--- src/rtl/uart_pkg.sv ---
// Shared UART word/byte widths and the byte-to-word reassembler state encoding.
// Declarations only; no latency or flow control.
package uart_pkg;

  localparam int BYTE_W = 8;
  localparam int WORD_W = 16;
  localparam int TMR_W  = 8;

  typedef enum logic [0:0] {
    IDLE    = 1'b0,
    WAIT_HI = 1'b1
  } b2w_state_t;

endpackage

--- src/rtl/b2w_timeout.sv ---
// Inter-byte timer for byte_2_word; expire is combinational, count updates one edge later.
// No backpressure: advances only on ce cycles, holds otherwise.
module b2w_timeout
  import uart_pkg::*;
#(
  parameter int TIMEOUT = 16
) (
  input  logic clk,
  input  logic rst,
  input  logic ce,
  input  logic clr,
  input  logic en,
  output logic expire
);

  localparam logic [TMR_W-1:0] LAST = TMR_W'(TIMEOUT - 1);

  logic [TMR_W-1:0] count;

  assign expire = en && (count == LAST);

  // Restart from zero after expiring, so the count never wraps.
  always_ff @(posedge clk) begin
    if (rst) begin
      count <= '0;
    end else if (ce) begin
      if (clr || expire) begin
        count <= '0;
      end else if (en) begin
        count <= count + 8'd1;
      end
    end
  end

endmodule

--- src/rtl/byte_2_word.sv ---
// Pairs low/high bytes into 16-bit words; one register stage from high byte to word_dv.
// No backpressure: ce stalls everything; an orphaned low byte is dropped after TIMEOUT ce cycles.
module byte_2_word
  import uart_pkg::*;
#(
  parameter int TIMEOUT = 16
) (
  input  logic              clk,
  input  logic              rst,
  input  logic              ce,
  input  logic              byte_dv,
  input  logic [BYTE_W-1:0] byteee,
  output logic              word_dv,
  output logic [WORD_W-1:0] word,
  output logic              err,
  output logic [7:0]        err_cnt
);

  b2w_state_t        state;
  logic [BYTE_W-1:0] low_reg;
  logic              tmr_clr;
  logic              tmr_en;
  logic              tmr_expire;

  assign tmr_clr = (state == IDLE) && byte_dv;
  assign tmr_en  = (state == WAIT_HI) && !byte_dv;

  b2w_timeout #(
    .TIMEOUT(TIMEOUT)
  ) u_timeout (
    .clk   (clk),
    .rst   (rst),
    .ce    (ce),
    .clr   (tmr_clr),
    .en    (tmr_en),
    .expire(tmr_expire)
  );

  always_ff @(posedge clk) begin
    if (rst) begin
      state   <= IDLE;
      low_reg <= '0;
      word    <= '0;
      word_dv <= 1'b0;
      err     <= 1'b0;
      err_cnt <= '0;
    end else if (ce) begin
      word_dv <= 1'b0;
      err     <= 1'b0;
      case (state)
        IDLE: begin
          if (byte_dv) begin
            low_reg <= byteee;
            state   <= WAIT_HI;
          end
        end
        WAIT_HI: begin
          // A high byte on the expiry cycle wins over the timeout.
          if (byte_dv) begin
            word    <= {byteee, low_reg};
            word_dv <= 1'b1;
            state   <= IDLE;
          end else if (tmr_expire) begin
            err     <= 1'b1;
            low_reg <= '0;
            state   <= IDLE;
            if (err_cnt != 8'hFF) begin
              err_cnt <= err_cnt + 8'd1;
            end
          end
        end
        default: state <= IDLE;
      endcase
    end
  end

endmodule

--- config.mk ---
export PLATFORM = asap7
export DESIGN_NAME = byte_2_word
export DESIGN_NICKNAME = d
export VERILOG_FILES = /design/src/rtl/uart_pkg.sv /design/src/rtl/b2w_timeout.sv /design/src/rtl/byte_2_word.sv
export SDC_FILE = /design/constraint.sdc
export NUM_CORES = 1
export LEC_CHECK = 0
export ABC_CLOCK_PERIOD_IN_PS = 178
export BUFFER_PORTS_ARGS = -buffer_cell BUFx2_ASAP7_75t_R
export CAP_MARGIN = 15
export CORE_MARGIN = 1
export CORE_UTILIZATION = 52
export CORNER = BC
export CTS_BUF_LIST = BUFx8_ASAP7_75t_R
export CTS_CLUSTER_SIZE = 40
export DETAILED_ROUTE_END_ITERATION = 8
export PLACE_DENSITY = 0.79
export SYNTH_ARGS = -nofsm -noshare
export SYNTH_HDL_FRONTEND = slang
export SYNTH_SLANG_ARGS = --single-unit
--- constraint.sdc ---
# times in ps, capacitances in fF
create_clock -name clk -period 178 [get_ports clk]
set_input_delay 8.9 -clock clk [delete_from_list [all_inputs] [get_ports clk]]
set_output_delay 8.9 -clock clk [all_outputs]
set_load 2 [all_outputs]
==> summary.md, run 1 <==
| Metric | Value |
|---|---|
| Core Area | 50.80 um^2 |
| Top-Level Pins | 38 |
| DRC Markers | 0 |
| Yosys top cell area share | 0.4567 |
| Internal cell power | between 0.5 and 0.6 mW |
| Largest register FFs | 16 |
| Share of cells above drive strength 1 | 0.4476 |
| Mean area per synthesized cell | around 0.13 um^2 |
| Largest net degree at the start of global routing | 25 |
| CTS clock-pin slew for the worst setup and hold paths | 14 ps |
| Setup ws final | 6.241 ps |
| CP Data Required Time | 212 ps |
| Final Max Tran Viols | 0 |
| Die Area | approximately 86 um^2 |
| Startpoint types | register |
| Wire length on M4 | 29 um |
| Die Y | 9.266 um |
| Multi-input gate area | 12.29 um^2 |
| Root Buffer | BUFx8 |
| CP max FO | 8 |
| Max clock buf depth | 2 |
| GRT Util Overall | 0.07532 |
| CTS resizes | 0 |
| Ys Warns | 1 |
| Leakage Power | 23.66 nW |
| Worst slew margin | 0.8435 |
| Routed WL | 500 um |
| Kind of critical path | reg2reg |
| Sw frac | 0.2367 |
| Routed WL per cell | 1.479 um |
| N_diodes | 0 |
| Worst-Margin Slew | 50.07 ps |
| Unrepaired setup endpoints after global routing | no |
| Crit path DAT | 206 ps |
| Most frequent cells in the layout | BUFx2, DFFHQNx1, INVx1 |
| DR WL M3 | around 250 um |
| Vias in the first global route | 2010 |
| NetSw | 0.1702 mW |
| Routed vias | 2121 |
| Hold crit path type | in2reg |
| Netlist cell types | 26 |
| Commonest non-fill, non-tap cell in the layout | BUFx2 |
| FP Rows | 26 |
| Synth Instances | 213 |
| First-pass GRT wire length | 845 um |
| CTS HTree Levels | 2 |
| Wl on M2 | 190 um |
| Total gr overflow | 0 |
| Final design utilization | 0.6920 |
| Mapped Area | ~27 um^2 |
| FMAX | roughly 5.8 GHz |
| Status | completed |
| Comb power frac | 0.094 |
| Crit path time final | approximately 170 ps |
| Placed cells | between 300 and 400 |
| #FFs+latches synth | 43 |
| Reg power frac | 0.531 |
| Initial Util | 0.5405 |
| CTS tree | done |
| Setup Viol. Count Final | 0 |
| NumNets Final | 297 |
| Post-DP HPWL | 364.3 um |
| Post-synth top area cell | DFFHQNx1 |
| Most area-consuming cells after synthesis | DFFHQNx1, OA211x2, INVx1 |
| IO buf count | 37 |
| Worst vdd ir | 5.665 mV |
| Vias per cell | about 6.3 |
| Non-filler instance count after layout | ~340 |
| Worst-Skew Late Latency | ~37 ps |
| Post-route ant nets | 0 |
| Largest reg by FF count | word |
| Final hold vios | 0 |
| DR iter-0 viols | 19 |
| Period Utilization, post-route | 0.9649 |
| Final GP Congestion | approximately 0.55 |
| Final hold slack | 2.935 ps |
| Pre-Repair DR Iteration Count | 4 |
| Cell Area, Placed | 32.73 um^2 |
| Register area | approximately 13 um^2 |
| Postcts setup bufs | 0 |
| Worst setup EP type | register |
| Seq/Total Area, Yosys | 0.4567 |
| Setup WS pre-CTS | 5.762 ps |
| Area growth from synthesis to layout | 28.04% |
| Clock skew | 2.269 ps |
| TritonCTS buffer count | 5 |
| Synth Net Count | 225 |
| Clock Power Share | 0.374 |
| Fill cells | 278 |
| Max cap viols | 0 |
| PwrDens | 20450 mW/mm^2 |
| Finished layout cell area | approximately 35 um^2 |
| R2R setup slack | 6 ps |
| Clock sinks | between 40 and 50 |
| Die X | 9.266 um |
-- per-layer routing --
metal / track usage / vias to the layer above / share of wire
M1: - / 872 / -
M2: 0.1549 / 1105 / 0.38
M3: 0.1525 / 107 / 0.50
M4: 0.02455 / 37 / 0.058
M5: 0.03550 / 0 / 0.062
M6: 0 / 0 / 0
M7: 0 / - / 0
-- Yosys cell counts --
master / count
AO21x1: 8
NAND2x1: 13
BUFx2: 8
DFFHQNx1: 43
OR2x2: 9
OAI21x1: 5
AND2x2: 4
BUFx3: 2
OA211x2: 19
OR3x1: 6
INVx2: 1
OR5x1: 6
XOR2x2: 3
OA21x2: 5
INVx1: 38
OR4x1: 5
AOI211x1: 2
NOR2x1: 11
AOI21x1: 1
AND4x1: 1
AND3x2: 1
OR4x2: 1
AO32x1: 9
AND3x1: 10
BUFx6f: 1
AND5x1: 1
-- kinds of logic (layout without fill, tap and decap cells) --
family | after synthesis | after routing | share of synthesized area
AOI/OAI and AO/OA | 49 | 49 | 0.2013
xor gates and xnor gates | 3 | 3 | 0.01753
buffers and inverters | 50 | 123 | 0.09559
DFF | 43 | 43 | 0.4567
and+or+nand+nor | 68 | 68 | 0.2289
-- power groups by stage --
stage	sequential, mW	combinational [mW]	clock, mW
floorplan	0.393	0.0428	0
global placement	0.394	0.0584	0
detailed placement	0.394	0.0589	0
CTS	0.382	0.0677	0.271
global route	0.382	0.0710	0.281
finish	0.382	0.0679	0.269
-- worst max-delay path: stages, from the launching register on --
cell	delay, ps
DFFHQNx2	42
OR4x1	30
OR5x1	38
BUFx6f	19
OR4x1	26
AND3x1	12
-- worst paths after layout --
kind,end,cells past startpoint,from
worst min-delay path,word_dv$_SDFFE_PP0P_,3,ce
worst min register to register,err_cnt[7]$_SDFFE_PP0P_,1,err_cnt[7]$_SDFFE_PP0P_
worst max register to register,err_cnt[3]$_SDFFE_PP0P_,5,u_timeout.count[0]$_SDFFE_PP0P_
worst max-delay path,err_cnt[3]$_SDFFE_PP0P_,5,u_timeout.count[0]$_SDFFE_PP0P_
-- stage by stage --
stage	power [mW]	setup TNS [ps]
after floorplan	0.4362	-14.32
after global routing	0.7339	0
after detailed placement	0.4528	0
final	0.7189	0
after global placement	0.4522	0
after CTS	0.7208	0
-- timing repair --
| item | 4_1_cts | 5_1_grt |
|---|---|---|
| hold buffers | 18 | 0 |
| hold endpoints to repair | 11 | 0 |
| endpoints found under the setup margin | 0 | 0 |
-- area by class of cell --
class                           count  share of cell area
Inverter                           39             0.04894
Multi-Input combinational cell    120              0.3496
Tap cell                           52             0.04314
Timing Repair Buffer               76              0.1696
Clock buffer                        5             0.02489
Clock inverter                      3            0.006636
Sequential cell                    43              0.3571
Power figures use the tool's default switching activity.
==> run 2: changes to the inputs <==
--- a/config.mk
+++ b/config.mk
@@ -5,14 +5,13 @@
 export SDC_FILE = /design/constraint.sdc
 export NUM_CORES = 1
 export LEC_CHECK = 0
-export ABC_CLOCK_PERIOD_IN_PS = 178
+export ABC_CLOCK_PERIOD_IN_PS = 150
 export BUFFER_PORTS_ARGS = -buffer_cell BUFx2_ASAP7_75t_R
 export CAP_MARGIN = 15
 export CORE_MARGIN = 1
 export CORE_UTILIZATION = 52
 export CORNER = BC
 export CTS_BUF_LIST = BUFx8_ASAP7_75t_R
-export CTS_CLUSTER_SIZE = 40
 export DETAILED_ROUTE_END_ITERATION = 8
 export PLACE_DENSITY = 0.79
 export SYNTH_ARGS = -nofsm -noshare
==> constraint.sdc (replaced) <==
# times in ps, capacitances in fF
create_clock -name clk -period 150 [get_ports clk]
set_input_delay 7.5 -clock clk [delete_from_list [all_inputs] [get_ports clk]]
set_output_delay 7.5 -clock clk [all_outputs]
set_load 2 [all_outputs]
==> run 2 against run 1 <==
The run now ends with setup timing unresolved. Routed wire length increased by 18%. Utilization increased by 7.1 points. Final area up 10%. Clock power grew 25%. Register-to-register slack worse by 31 ps. Clock skew down 0.29 ps. Die area unchanged.
==> summary.md, run 2 (synthesized netlist as in run 1, its figures left out) <==
| Metric | Value |
|---|---|
| Final design utilization | 0.7629 (was 0.6920) |
| Multi-input gate area | 13.41 um^2 (was 12.29 um^2) |
| Critical Path Start | u_timeout.count[0]$_SDFFE_PP0P_ (unchanged) |
| Tot Pwr | 0.8939 mW (was 0.7189 mW) |
| Setup Viol. Count Final | 31 (was 0) |
| Finished layout cell area | 38.75 um^2 (was 35.15 um^2) |
| DR iter-0 viols | 51 (was 19) |
| Max clock buf depth | 2 (unchanged) |
| CP Data Required Time | 183 ps (was 212 ps) |
| Leakage Power | 28.26 nW (was 23.66 nW) |
| CTS HTree Levels | 2 (unchanged) |
| Total gr overflow | 0 (unchanged) |
| Share of cells above drive strength 1 | 0.5208 (was 0.4476) |
| NumNets Final | 324 (was 297) |
| Post-route ant nets | 0 (unchanged) |
| Comb power frac | 0.117 (was 0.094) |
| Final GP Congestion | 0.5152 (was 0.5530) |
| Worst hold endpoint | low_reg[4]$_SDFFE_PP0P_ (was word_dv$_SDFFE_PP0P_) |
| Worst reg2reg endpoint | err_cnt[3]$_SDFFE_PP0P_ (unchanged) |
| Hold path cells | 4 (was 3) |
| Period Utilization, post-route | 1.165 (was 0.9649) |
| Non-filler instance count after layout | 365 (was 338) |
| CTS tree | done (unchanged) |
| Vias per cell | 6.274 (was 6.275) |
| Largest register FFs | 16 (unchanged) |
| Most frequent cells in the layout | BUFx2, DFFHQNx1, BUFx3 (was BUFx2, DFFHQNx1, INVx1) |
| Placed cells | 330 (was 312) |
| Worst slew margin | 0.8735 (was 0.8435) |
| Clock Power Share | 0.375 (was 0.374) |
| Die Area | 85.86 um^2 (unchanged) |
| Register area | 12.55 um^2 (unchanged) |
| Core Area | 50.80 um^2 (unchanged) |
| Routed WL per cell | 1.616 um (was 1.479 um) |
| Area growth from synthesis to layout | 41.16% (was 28.04%) |
| Crit path DAT | 208 ps (was 206 ps) |
| Initial Util | 0.5405 (unchanged) |
| Clock skew | 1.977 ps (was 2.269 ps) |
| Final hold vios | 0 (unchanged) |
| Worst-Skew Late Latency | 37 ps (about the same) |
| FF-to-FF Start | u_timeout.count[0]$_SDFFE_PP0P_ (unchanged) |
| Reg power frac | 0.508 (was 0.531) |
| Crit path time final | 174.7 ps (was 171.8 ps) |
| Status | finished, violations left (was completed) |
| Largest net degree at the start of global routing | 25 (unchanged) |
| Top-Level Pins | 38 (unchanged) |
| Vias in the first global route | 2162 (was 2010) |
| Clock sinks | 43 (unchanged) |
| Final Max Tran Viols | 0 (unchanged) |
| Root Buffer | BUFx8 (unchanged) |
| Setup ws final | -24.72 ps (was 6.241 ps) |
| Max cap viols | 0 (unchanged) |
| N_diodes | 0 (unchanged) |
| Final hold slack | 7.743 ps (was 2.935 ps) |
| Routed WL | 590 um (was 500 um) |
| Hold crit path type | in2reg (unchanged) |
| Routed vias | 2290 (was 2121) |
| DRC Markers | 0 (unchanged) |
| GRT Util Overall | 0.08120 (was 0.07532) |
| Sw frac | 0.2270 (was 0.2367) |
| Cell Area, Placed | 34.50 um^2 (was 32.73 um^2) |
| Worst setup EP type | register (unchanged) |
| Startpoint types | register (unchanged) |
| Die X | 9.266 um (unchanged) |
| CTS clock-pin slew for the worst setup and hold paths | 13 ps (was 14 ps) |
| FP Rows | 26 (unchanged) |
| Hold path startpoint | byteee[4] (was ce) |
| Setup WS pre-CTS | -24.40 ps (was 5.762 ps) |
| R2R cell count | 5 (unchanged) |
| Post-DP HPWL | 393.1 um (was 364.3 um) |
| IO buf count | 37 (unchanged) |
| Worst vdd ir | 5.536 mV (was 5.665 mV) |
| Internal cell power | 0.6910 mW (was 0.5487 mW) |
| Pre-Repair DR Iteration Count | 4 (unchanged) |
| Commonest non-fill, non-tap cell in the layout | BUFx2 (unchanged) |
| FMAX | 5.724 GHz (was 5.822 GHz) |
| PwrDens | 23070 mW/mm^2 (was 20450 mW/mm^2) |
| First-pass GRT wire length | 910 um (was 845 um) |
| Failing checks | setup timing |
| TNS Setup | -418.1 ps (was 0 ps) |
| NetSw | 0.2029 mW (was 0.1702 mW) |
| TritonCTS buffer count | 5 (unchanged) |
| Die Y | 9.266 um (unchanged) |
| Largest reg by FF count | word (unchanged) |
| CP max FO | 4 (was 8) |
| R2R setup slack | -25 ps (was 6 ps) |
| Worst-Margin Slew | 40.49 ps (was 50.07 ps) |
| Unrepaired setup endpoints after global routing | yes (was no) |
| Kind of critical path | reg2reg (unchanged) |
| Fill cells | 232 (was 278) |
-- run 2: area by class of cell --
cell class,count,share of cell area
Clock buffer,6,0.02709
Tap cell,52,0.03913
Clock inverter,2,0.003386
Timing Repair Buffer,100,0.2156
Multi-Input combinational cell,123,0.3461
Inverter,39,0.04477
Sequential cell,43,0.3239
-- run 2: critical path, stage by stage, from the launching register on --
cell	delay (ps)
DFFHQNx2	43
OR4x1	33
OR5x1	39
BUFx3	18
OR4x1	25
AND3x1	12
-- run 2: how the worst max path moves through the flow --
stage,to,depth (start not counted)
final,err_cnt[3]$_SDFFE_PP0P_,5
after detailed placement,err_cnt[4]$_SDFFE_PP0P_,5
after floorplan,err_cnt[6]$_SDFFE_PP0P_,5
after CTS,err_cnt[3]$_SDFFE_PP0P_,5
after global placement,err_cnt[4]$_SDFFE_PP0P_,5
after global routing,err_cnt[3]$_SDFFE_PP0P_,5
-- run 2: power groups by stage --
stage	logic, mW	clock network, mW	registers [mW]
6_report	0.105	0.336	0.454
5_1_grt	0.108	0.348	0.454
4_1_cts	0.0973	0.337	0.454
3_5_place_dp	0.0810	0	0.467
3_3_place_gp	0.0803	0	0.467
2_1_floorplan	0.0517	0	0.467
-- run 2: what timing repair did --
| item | in CTS | in global routing |
|---|---|---|
| gates resized for setup | 9 | 6 |
| pin swaps | 5 | 19 |
| gates cloned | 1 | 2 |
| endpoints found under the setup margin | 40 | 41 |
| setup buffers | 3 | 3 |
| hold buffers | 18 | 0 |
| endpoints found under the hold margin | 11 | 0 |
-- run 2: per-layer routing --
metal  track usage  wire length (um)  up-vias
M2          0.1639               215     1180
M1               -                 -      931
M3          0.1721               297      148
M6               0                 0        0
M4         0.02408                48       31
M7               0                 0        -
M5         0.03402                28        0
==> run 3: changes to the inputs <==
--- a/config.mk
+++ b/config.mk
@@ -5,15 +5,17 @@
 export SDC_FILE = /design/constraint.sdc
 export NUM_CORES = 1
 export LEC_CHECK = 0
-export ABC_CLOCK_PERIOD_IN_PS = 150
+export ABC_CLOCK_PERIOD_IN_PS = 145
 export BUFFER_PORTS_ARGS = -buffer_cell BUFx2_ASAP7_75t_R
 export CAP_MARGIN = 15
 export CORE_MARGIN = 1
 export CORE_UTILIZATION = 52
 export CORNER = BC
 export CTS_BUF_LIST = BUFx8_ASAP7_75t_R
+export CTS_CLUSTER_DIAMETER = 15
 export DETAILED_ROUTE_END_ITERATION = 8
 export PLACE_DENSITY = 0.79
+export REMOVE_ABC_BUFFERS = 1
 export SYNTH_ARGS = -nofsm -noshare
 export SYNTH_HDL_FRONTEND = slang
 export SYNTH_SLANG_ARGS = --single-unit
==> constraint.sdc (replaced) <==
# times in ps, capacitances in fF
create_clock -name clk -period 145 [get_ports clk]
set_input_delay 7.25 -clock clk [delete_from_list [all_inputs] [get_ports clk]]
set_output_delay 7.25 -clock clk [all_outputs]
set_load 2 [all_outputs]
==> run 3 against run 2 <==
The flow still finishes with violations (setup timing). Die area unchanged. Total power decreased by 1.0%. Register-to-register slack about the same. Worst setup slack got worse by 0.24 ps. Clock power decreased by 5%. Highest routed layer unchanged. Utilization decreased by 2.1 points.
==> summary.md, run 3 (synthesized netlist as in run 1, its figures left out) <==
| Metric | Value |
|---|---|
| Final Max Tran Viols | 0 (unchanged) |
| Wl on M2 | 206 um (was 215 um) |
| Routed WL | 552 um (was 590 um) |
| CTS clock-pin slew for the worst setup and hold paths | 13 ps (about the same) |
| Crit path time final | 170.0 ps (was 174.7 ps) |
| Clock skew | 2.084 ps (was 1.977 ps) |
| Fill cells | 246 (was 232) |
| Register area | 12.54 um^2 (was 12.55 um^2) |
| Most frequent cells in the layout | BUFx2, DFFHQNx1, INVx1 (was BUFx2, DFFHQNx1, BUFx3) |
| Largest reg by FF count | word (unchanged) |
| Unrepaired setup endpoints after global routing | yes (unchanged) |
| Post-DP HPWL | 361.6 um (was 393.1 um) |
| FP Rows | 26 (unchanged) |
| DR iter-0 viols | 73 (was 51) |
| Setup ws final | -24.95 ps (was -24.72 ps) |
| Final hold vios | 0 (unchanged) |
| Core Area | 50.80 um^2 (unchanged) |
| Routed WL per cell | 1.542 um (was 1.616 um) |
| Hold path cells | 4 (unchanged) |
| Period Utilization, post-route | 1.172 (was 1.165) |
| PwrDens | 23480 mW/mm^2 (was 23070 mW/mm^2) |
| First-pass GRT wire length | 895 um (was 910 um) |
| DRC Markers | 0 (unchanged) |
| Wire length on M4 | 42 um (was 48 um) |
| Max clock buf depth | 2 (unchanged) |
| CTS HTree Levels | 2 (unchanged) |
| Leakage Power | 27.34 nW (was 28.26 nW) |
| Top-Level Pins | 38 (unchanged) |
| Setup WS pre-CTS | -26.67 ps (was -24.40 ps) |
| Largest net degree at the start of global routing | 18 (was 25) |
| Cell Area, Placed | 33.62 um^2 (was 34.50 um^2) |
| GRT Util Overall | 0.08048 (was 0.08120) |
| Status | finished, violations left (unchanged) |
| Die Y | 9.266 um (unchanged) |
| Total gr overflow | 0 (unchanged) |
| Routed vias | 2217 (was 2290) |
| Root Buffer | BUFx8 (unchanged) |
| Finished layout cell area | 37.67 um^2 (was 38.75 um^2) |
| Max cap viols | 0 (unchanged) |
| Pre-Repair DR Iteration Count | 3 (was 4) |
| TNS Setup | -562.1 ps (was -418.1 ps) |
| CTS tree | done (unchanged) |
| Failing checks | setup timing (unchanged) |
| Startpoint types | register (unchanged) |
| Multi-input gate area | 12.93 um^2 (was 13.41 um^2) |
| CP max FO | 8 (was 4) |
| Worst slew margin | 0.8125 (was 0.8735) |
| R2R cell count | 6 (was 5) |
| Clock sinks | 43 (unchanged) |
| CP Data Required Time | 175 ps (was 183 ps) |
| N_diodes | 0 (unchanged) |
| Die X | 9.266 um (unchanged) |
| FMAX | 5.884 GHz (was 5.724 GHz) |
| Hold crit path type | in2reg (unchanged) |
| Kind of critical path | reg2reg (unchanged) |
| Area growth from synthesis to layout | 37.23% (was 41.16%) |
| Vias in the first global route | 2063 (was 2162) |
| Worst setup EP type | register (unchanged) |
| NumNets Final | 317 (was 324) |
| TritonCTS buffer count | 5 (unchanged) |
| Die Area | 85.86 um^2 (unchanged) |
| DR WL M3 | 274 um (was 297 um) |
| Share of cells above drive strength 1 | 0.4902 (was 0.5208) |
| Vias per cell | 6.193 (was 6.274) |
| Worst-Skew Late Latency | 37 ps (about the same) |
| Post-route ant nets | 0 (unchanged) |
| R2R setup slack | -25 ps (about the same) |
| IO buf count | 37 (unchanged) |
| Initial Util | 0.5405 (unchanged) |
| Worst-Margin Slew | 60.01 ps (was 40.49 ps) |
| Worst vdd ir | 5.829 mV (was 5.536 mV) |
| Setup Viol. Count Final | 39 (was 31) |
| Commonest non-fill, non-tap cell in the layout | BUFx2 (unchanged) |
| Tot Pwr | 0.8846 mW (was 0.8939 mW) |
| Final GP Congestion | 0.5067 (was 0.5152) |
| Largest register FFs | 16 (unchanged) |
| Crit path DAT | 200 ps (was 208 ps) |
run 3: cell count changes in the layout (fill, tap and decap cells not counted), sizes merged:
cell  before  now
INV       41   42
BUF      106  100
OR3        7    6
AND3      12   11
run 3: per-stage QoR:
stage | utilization | hold WS (ps) | cells
after floorplan | - | 1.984 | 202
after global placement | 0.6619 | 22.94 | 321
after detailed placement | 0.6619 | 23.02 | 321
after CTS | 0.7305 | -15.41 | 354
after global routing | 0.7417 | 7.211 | 358
final | 0.7417 | 7.913 | 358
run 3: worst paths after layout:
| kind | from | to |
|---|---|---|
| max | u_timeout.count[3]$_SDFFE_PP0P_ | err_cnt[5]$_SDFFE_PP0P_ |
| min reg2reg | low_reg[5]$_SDFFE_PP0P_ | low_reg[5]$_SDFFE_PP0P_ |
| min | byteee[6] | low_reg[6]$_SDFFE_PP0P_ |
| max reg2reg | u_timeout.count[3]$_SDFFE_PP0P_ | err_cnt[5]$_SDFFE_PP0P_ |
run 3: repair_timing:
| item | in CTS | in global routing |
|---|---|---|
| cloned | 3 | 1 |
| setup buffers | 6 | 1 |
| pin swaps | 16 | 12 |
| hold buffers | 16 | 2 |
| endpoints found under the setup margin | 39 | 40 |
| hold endpoints to repair | 11 | 3 |
| resized for setup | 9 | 6 |
run 3: per-layer routing:
metal  track usage  part of all wire
M3          0.1554              0.50
M5         0.03452             0.053
M2          0.1801              0.37
M7               0                 0
M4         0.02314             0.076
M6               0                 0
run 3: area by class of cell:
cell class	instances	share of cell area
inverter	39	0.04567
clock inverter	3	0.005031
timing repair buffer	95	0.2098
sequential	43	0.3328
clock buffer	5	0.02322
multi-input combinational	121	0.3433
tap	52	0.04025
run 3: critical path, cell delays in order, from the launching register on:
cell and delay (ps):
DFFHQNx1 39, OR4x1 32, OR5x1 33, BUFx6f 17, BUFx6f 13, OAI21x1 9
AND3x1 18
run 3: power breakdown:
part / internal (mW) / switching, mW / total, mW
registers: 0.464 / 0.00525 / 0.469
clock network: 0.165 / 0.155 / 0.320
logic: 0.0503 / 0.0450 / 0.0954
